### config.mk
export PLATFORM = ihp-sg13g2
export DESIGN_NAME = ahb_master
export DESIGN_NICKNAME = d
export VERILOG_FILES = /design/src/rtl/ahb_master.sv
export SDC_FILE = /design/constraint.sdc
export NUM_CORES = 1
export LEC_CHECK = 0
export ABC_AREA = 1
export ABC_CLOCK_PERIOD_IN_PS = 6100
export BUFFER_PORTS_ARGS = -buffer_cell sg13g2_buf_2
export CAP_MARGIN = 20
export CORE_ASPECT_RATIO = 0.9
export CORE_MARGIN = 20
export CORE_UTILIZATION = 54
export CTS_CLUSTER_SIZE = 4
export DETAILED_ROUTE_END_ITERATION = 10
export PLACE_DENSITY_LB_ADDON = 0.3
export SLEW_MARGIN = 10
export SYNTH_ARGS = -nofsm -noshare
export SYNTH_HDL_FRONTEND = slang
export SYNTH_SLANG_ARGS = --single-unit
export TNS_END_PERCENT = 1
### constraint.sdc
create_clock -name hclk -period 6.1 [get_ports hclk]
set_clock_uncertainty 0.2 [all_clocks]
set_input_delay 1.83 -clock hclk [delete_from_list [all_inputs] [get_ports hclk]]
set_output_delay 1.83 -clock hclk [all_outputs]
set_load 0.05 [all_outputs]
### src/rtl/ahb_master.sv
// AHB-Lite initiator: turns single/incrementing-burst commands into pipelined AHB
// transfers and reports per-beat read data and error status on a response pulse.
module ahb_master #(
    parameter int unsigned ADDR_W = 32,
    parameter int unsigned DATA_W = 32,
    parameter int unsigned LEN_W  = 4
) (
    input  logic              hclk,
    input  logic              hresetn,
    input  logic              cmd_valid,
    output logic              cmd_ready,
    input  logic              cmd_write,
    input  logic [ADDR_W-1:0] cmd_addr,
    input  logic [LEN_W-1:0]  cmd_len,
    input  logic [DATA_W-1:0] wr_data,
    output logic              wr_pop,
    output logic              rsp_valid,
    output logic [DATA_W-1:0] rsp_rdata,
    output logic              rsp_err,
    output logic              rsp_last,
    output logic [1:0]        htrans,
    output logic [ADDR_W-1:0] haddr,
    output logic              hwrite,
    output logic [DATA_W-1:0] hwdata,
    output logic              hready_in,
    input  logic              hreadyout,
    input  logic [1:0]        hresp,
    input  logic [DATA_W-1:0] hrdata
);
    localparam logic [1:0] StIdle = 2'd0;
    localparam logic [1:0] StAddr = 2'd1;
    localparam logic [1:0] StLast = 2'd2;
    localparam logic [1:0] StErr  = 2'd3;

    localparam logic [1:0] TrIdle   = 2'b00;
    localparam logic [1:0] TrNonseq = 2'b10;
    localparam logic [1:0] TrSeq    = 2'b11;

    logic [1:0]        state_q, state_d;
    logic [1:0]        htrans_q, htrans_d;
    logic [ADDR_W-1:0] haddr_q, haddr_d;
    logic              hwrite_q, hwrite_d;
    logic [DATA_W-1:0] hwdata_q, hwdata_d;
    logic [DATA_W-1:0] wbuf_q, wbuf_d;
    logic              wr_pop_q, wr_pop_d;
    logic              rsp_valid_q, rsp_valid_d;
    logic [DATA_W-1:0] rsp_rdata_q, rsp_rdata_d;
    logic              rsp_err_q, rsp_err_d;
    logic              rsp_last_q, rsp_last_d;
    logic              cmd_ready_q, cmd_ready_d;
    logic [LEN_W-1:0]  remaining_q, remaining_d;
    logic              dp_valid_q, dp_valid_d;
    logic              dp_last_q, dp_last_d;
    logic [ADDR_W-1:0] next_addr;
    logic              dp_err;

    assign next_addr = haddr_q + ADDR_W'(4);
    assign dp_err    = dp_valid_q && (hresp != 2'b00);

    always_comb begin
        state_d     = state_q;
        htrans_d    = htrans_q;
        haddr_d     = haddr_q;
        hwrite_d    = hwrite_q;
        hwdata_d    = hwdata_q;
        cmd_ready_d = cmd_ready_q;
        remaining_d = remaining_q;
        dp_valid_d  = dp_valid_q;
        dp_last_d   = dp_last_q;
        wr_pop_d    = 1'b0;
        rsp_valid_d = 1'b0;
        rsp_rdata_d = '0;
        rsp_err_d   = 1'b0;
        rsp_last_d  = 1'b0;
        // A popped word may have to wait out a stalled data phase before reaching hwdata.
        wbuf_d      = wr_pop_q ? wr_data : wbuf_q;

        case (state_q)
            StIdle: begin
                if (!cmd_ready_q) begin
                    cmd_ready_d = 1'b1;
                end else if (cmd_valid) begin
                    cmd_ready_d = 1'b0;
                    haddr_d     = cmd_addr;
                    hwrite_d    = cmd_write;
                    remaining_d = cmd_len;
                    htrans_d    = TrNonseq;
                    wr_pop_d    = cmd_write;
                    dp_valid_d  = 1'b0;
                    state_d     = StAddr;
                end
            end
            StAddr, StLast: begin
                if (dp_err && !hreadyout) begin
                    htrans_d = TrIdle;
                    state_d  = StErr;
                end else if (hreadyout) begin
                    if (dp_valid_q) begin
                        rsp_valid_d = 1'b1;
                        rsp_err_d   = dp_err;
                        rsp_last_d  = dp_last_q | dp_err;
                        rsp_rdata_d = (hwrite_q || dp_err) ? '0 : hrdata;
                    end
                    if (dp_err || state_q == StLast) begin
                        htrans_d   = TrIdle;
                        dp_valid_d = 1'b0;
                        state_d    = StIdle;
                    end else begin
                        dp_valid_d = 1'b1;
                        dp_last_d  = (remaining_q == '0);
                        if (hwrite_q) begin
                            hwdata_d = wr_pop_q ? wr_data : wbuf_q;
                        end
                        if (remaining_q != '0) begin
                            haddr_d     = next_addr;
                            htrans_d    = (next_addr[9:0] == 10'd0) ? TrNonseq : TrSeq;
                            remaining_d = remaining_q - LEN_W'(1);
                            wr_pop_d    = hwrite_q;
                        end else begin
                            htrans_d = TrIdle;
                            state_d  = StLast;
                        end
                    end
                end
            end
            StErr: begin
                if (hreadyout) begin
                    rsp_valid_d = 1'b1;
                    rsp_err_d   = 1'b1;
                    rsp_last_d  = 1'b1;
                    dp_valid_d  = 1'b0;
                    state_d     = StIdle;
                end
            end
            default: state_d = StIdle;
        endcase
    end

    always_ff @(posedge hclk or negedge hresetn) begin
        if (!hresetn) begin
            state_q     <= StIdle;
            htrans_q    <= TrIdle;
            haddr_q     <= '0;
            hwrite_q    <= 1'b0;
            hwdata_q    <= '0;
            wbuf_q      <= '0;
            wr_pop_q    <= 1'b0;
            rsp_valid_q <= 1'b0;
            rsp_rdata_q <= '0;
            rsp_err_q   <= 1'b0;
            rsp_last_q  <= 1'b0;
            cmd_ready_q <= 1'b1;
            remaining_q <= '0;
            dp_valid_q  <= 1'b0;
            dp_last_q   <= 1'b0;
        end else begin
            state_q     <= state_d;
            htrans_q    <= htrans_d;
            haddr_q     <= haddr_d;
            hwrite_q    <= hwrite_d;
            hwdata_q    <= hwdata_d;
            wbuf_q      <= wbuf_d;
            wr_pop_q    <= wr_pop_d;
            rsp_valid_q <= rsp_valid_d;
            rsp_rdata_q <= rsp_rdata_d;
            rsp_err_q   <= rsp_err_d;
            rsp_last_q  <= rsp_last_d;
            cmd_ready_q <= cmd_ready_d;
            remaining_q <= remaining_d;
            dp_valid_q  <= dp_valid_d;
            dp_last_q   <= dp_last_d;
        end
    end

    assign cmd_ready = cmd_ready_q;
    assign wr_pop    = wr_pop_q;
    assign rsp_valid = rsp_valid_q;
    assign rsp_rdata = rsp_rdata_q;
    assign rsp_err   = rsp_err_q;
    assign rsp_last  = rsp_last_q;
    assign htrans    = htrans_q;
    assign haddr     = haddr_q;
    assign hwrite    = hwrite_q;
    assign hwdata    = hwdata_q;
    assign hready_in = hreadyout;

endmodule

After elaboration in Yosys (flattened, before gate mapping)
Index checks and enable logic that the tools add are counted.
Cells by class
  add/subtract/negate cells: 2
  equality and inequality tests: 12
  multiplexer cells: 65
  bitwise gates (word level): 3
  reduce and logical (&&, ||, !) cells: 19
Operators with widths (number)
  2-to-1 mux 32 bit: 12
  case mux 32 bit (2 select lines): 1
  adder 32 x 3 -> 32 bit (second input constant): 1
  2-to-1 mux 2 bit: 13
  2-to-1 mux 1 bit: 25
  2-to-1 mux 4 bit: 6
  AND reduction 5 bit: 3
  != test 2 bit (second input constant): 7
  logical NOT 10 bit: 1
  case mux 1 bit (2 select lines): 4
  case mux 4 bit (2 select lines): 1
  AND reduction 4 bit: 2
  AND reduction 7 bit: 1
  case mux 2 bit (3 select lines): 1
  == test 2 bit (second input constant): 2
  logical NOT 4 bit: 1
  != test 4 bit (second input constant): 1
  case mux 2 bit (2 select lines): 1
  nonzero test 2 bit: 2
  nonzero test 4 bit: 1
  subtractor 4 x 1 -> 4 bit (second input constant): 1
  != test 3 bit (second input constant): 1
  case mux 1 bit (3 select lines): 1
  AND reduction 3 bit: 1
  8 further kinds: 11
Word-level totals
  bits in registers: 144
  input bits: 107
  output and inout bits: 105

Depth between registers and ports, before layout
  word-level depth: 8
  depth in mapped cells: 17
  mapped depth without buffers: 15

Worst setup path before layout
OpenSTA, ideal clock, no wires.
  path kind: input -> output
  start point: input hreadyout
  end point: output hready_in
  arrival: 2.011 ns
  data required time: 4.070 ns
  slack: 2.059 ns
  cell stages on the path: 1
  path through: buf_1
RTL lines
  start, declared: line 26  | input logic hreadyout,
  end, declared: line 25  | output logic hready_in,
No word-level cell between the ends.

Final worst setup path
  start point: input hreadyout
  end point: output hready_in
No word-level cell between the ends.

==> impl_metrics.py <==
metrics = {
    "setup_path": {
        "critPathRequiredTime_ns": 4.07,
        "crit_chain": "buf_2 > buf_2",
        "endpoint_kind": "primary output",
        "path_delay_family": "buffers and inverters",
        "cp.arrival_ns": 2.07,
        "worstPathMaxFanout": 6,
        "max_stage_delay_ns": 0.16,
        "crit_type": "in2out",
        "path_buf_inv": 2,
        "r2r_setup_slack_ns": 3.10,
        "timing.critical_path.mode_cell": "buf_2",
        "reg2reg_depth": 15,
        "reg2reg_to": "haddr[31]",
        "slowest_stage": "buf_2",
        "critPathLaunchType": "input port",
        "worstReg2RegStart": "haddr[2]",
    },
    "sta": {
        "fin_crit_ns": 4.10,
        "period_share_pct": 67.3,
        "hold_viol": 0,
        "holdWs_ns": 0.0901,
        "drv_slew": 0,
        "tightestPinTransition_ns": 0.368,
        "fmax_ghz": 0.244,
        "fin_ws_ns": 2.00,
        "slew-limit-headroom_pct": 85.3,
        "setup_viol": 0,
        "drv_fanout": 1,
        "rsz0062_at_grt": "false",
        "fin_tns_setup_ns": 0,
    },
    "floorplan": {
        "core_um2": 20000,
        "dieHeight_um": 176,
        "die_area_um2": 33800,
        "ios": 212,
        "nWellTaps": 0,
        "start_util_pct": 55.8,
        "die_w_um": 191,
        "fp-row-count": 35,
    },
    "route": {
        "vias": 4858,
        "antenna_left": 0,
        "drc": 0,
        "viasPerCell": 5.76,
        "first_pass_iters": 4,
        "drt-initial-drc-count": 221,
        "wl_per_cell_um": 29.5,
        "wirelength_um": 24800,
    },
    "finish": {
        "fill_cells": 797,
        "fin_util_pct": 73.9,
        "fin_cells": 843,
        "nets": 936,
        "diodes": 0,
        "syn_to_final_growth_pct": 32.6,
        "postLayoutCellArea_um2": 14800,
        "drive_gt1_share_pct": 31.9,
    },
    "yosys": {
        "post-synth-top-count-cell": "dfrbpq_1",
        "synth_common_cells": "144 x dfrbpq_1, 66 x mux2_1, 51 x o21ai_1, 48 x inv_1",
        "synth_nets": 650,
        "ys_top_cells_by_area": "dfrbpq_1 63%, mux2_1 11%, o21ai_1 4.1%",
        "synth_seq_area_share_pct": 63.3,
        "ys_ff_latch": 144,
        "yosysWarnings": 1,
        "synth.distinct_cells": 27,
        "syn_avg_cell_area_um2": 20.5,
        "synth_cells": 543,
        "synth_flop_cell": "dfrbpq_1",
        "synth.top_cell.area_share_pct": 63.3,
        "syn_area_um2": 11200,
        "yosysTopAreaCell": "dfrbpq_1",
    },
    "cts": {
        "clock_latency_ns": 0.37,
        "root_buffer": "buf_8",
        "cts_resized": 0,
        "path_clk_slew_ns": 0.02,
        "h-tree-depth": 5,
        "cts_tree": "built",
        "numCtsBuffers": 49,
        "post-cts-setup-buffer-count": 0,
        "cts_buffer_depth": 3,
        "cts_sinks": 144,
        "cts_hold_buf": 0,
    },
    "global_routing": {
        "grt_pass1_wl_um": 37500,
        "grt_max_degree": 17,
        "antenna_found_initial": 0,
        "track_usage_pct": 9.81,
        "first_global_vias": 5120,
        "globalRoute.totalOverflow": 0,
    },
    "pwr": {
        "irDropWorstVdd_mv": 4.64,
        "p_per_area_nw_per_um2": 299,
        "finalPower_mw": 4.42,
        "p_leak_nw": 461,
    },
    "placed_design": {
        "dp.cells": 778,
        "io_buffer_count": 211,
        "place_hpwl_um": 19200,
        "gp_congestion": 0.555,
        "place_area_um2": 13200,
        "dp_slack_ns": 2.00,
    },
    "status": {
        "violations": "max-fanout violations",
        "status": "complete, but fails checks",
    },
    "min_path": {
        "min_from": "remaining_q[3]",
        "min_delay_path_depth": 2,
        "whs_endpoint": "remaining_q[3]",
        "min_path_type": "reg2reg",
    },
    "run": {
        "drv_cap": 0,
    },
}
==> sequential cells by signal, summed over array words and instances, names as in the netlist <==
signal	cells
remaining_q	4
cmd_ready	1
haddr	32
rsp_last	1
wbuf_q	32
dp_valid_q	1
rsp_err	1
htrans	2
rsp_rdata	32
hwdata	32
rsp_valid	1
hwrite	1
wr_pop	1
state_q	2
dp_last_q	1
==> layer usage <==
metal	wire length, um	global-route usage (%)	up-vias
Metal1	-	-	2519
Metal2	13900	25.7	2238
Metal3	10400	14.8	101
Metal4	547	0	0
Metal5	0	0	-
==> cell families (layout without fill, tap and decap cells) <==
family                    count (synthesis)  in the layout  synth area share [%]
muxes                                    66             66                  10.7
AOI/OAI and AO/OA                       109            109                  9.47
xor gates and xnor gates                 10             10                  1.30
DFF                                     144            144                  63.3
buffers and inverters                    80            380                  4.85
and+or+nand+nor                         134            134                  10.4
==> report_power, final <==
part	total [mW]	switching, mW	internal [mW]
Combinational	1.36	0.891	0.470
Sequential	1.94	0.140	1.80
Clock	1.12	0.339	0.784
==> worst max-delay path by stage <==
stage               from        end  slack [ns]  cells past startpoint
3_3_place_gp   hreadyout  hready_in        2.00                      2
4_1_cts        hreadyout  hready_in        1.99                      2
6_report       hreadyout  hready_in        2.00                      2
5_1_grt        hreadyout  hready_in        1.98                      2
2_1_floorplan  hreadyout  hready_in        2.06                      1
3_5_place_dp   hreadyout  hready_in        2.00                      2
==> cells in the final DEF (no fill, tap or decap) <==
| cell type | n |
|---|---|
| dfrbpq_1 | 144 |
| nor2b_1 | 35 |
| nor3_2 | 5 |
| nor2_1 | 26 |
| buf_2 | 211 |
| a22oi_1 | 9 |
| inv_2 | 2 |
| buf_16 | 16 |
| nand4_1 | 3 |
| a21o_1 | 14 |
| nand2_1 | 35 |
| inv_1 | 64 |
| a21oi_1 | 35 |
| nor4_1 | 1 |
| or2_1 | 1 |
| o21ai_1 | 51 |
| nor3_1 | 10 |
| xnor2_1 | 9 |
| mux2_1 | 66 |
| or3_1 | 1 |
| nand2b_1 | 8 |
| buf_8 | 33 |
| nand3_1 | 6 |
| nand2_2 | 2 |
| xor2_1 | 1 |
| and3_1 | 1 |
| buf_1 | 54 |
==> area by class of cell <==
| type | count | area (um^2) | area share, % |
|---|---|---|---|
| repair buffers | 265 | 2310 | 15.6 |
| multi-input cells | 319 | 3560 | 24.1 |
| inverters | 50 | 276 | 1.87 |
| clock inverters | 16 | 87.1 | 0.589 |
| clock buffers | 49 | 1500 | 10.2 |
| flip-flops and latches | 144 | 7050 | 47.7 |
Power figures use the tool's default switching activity.
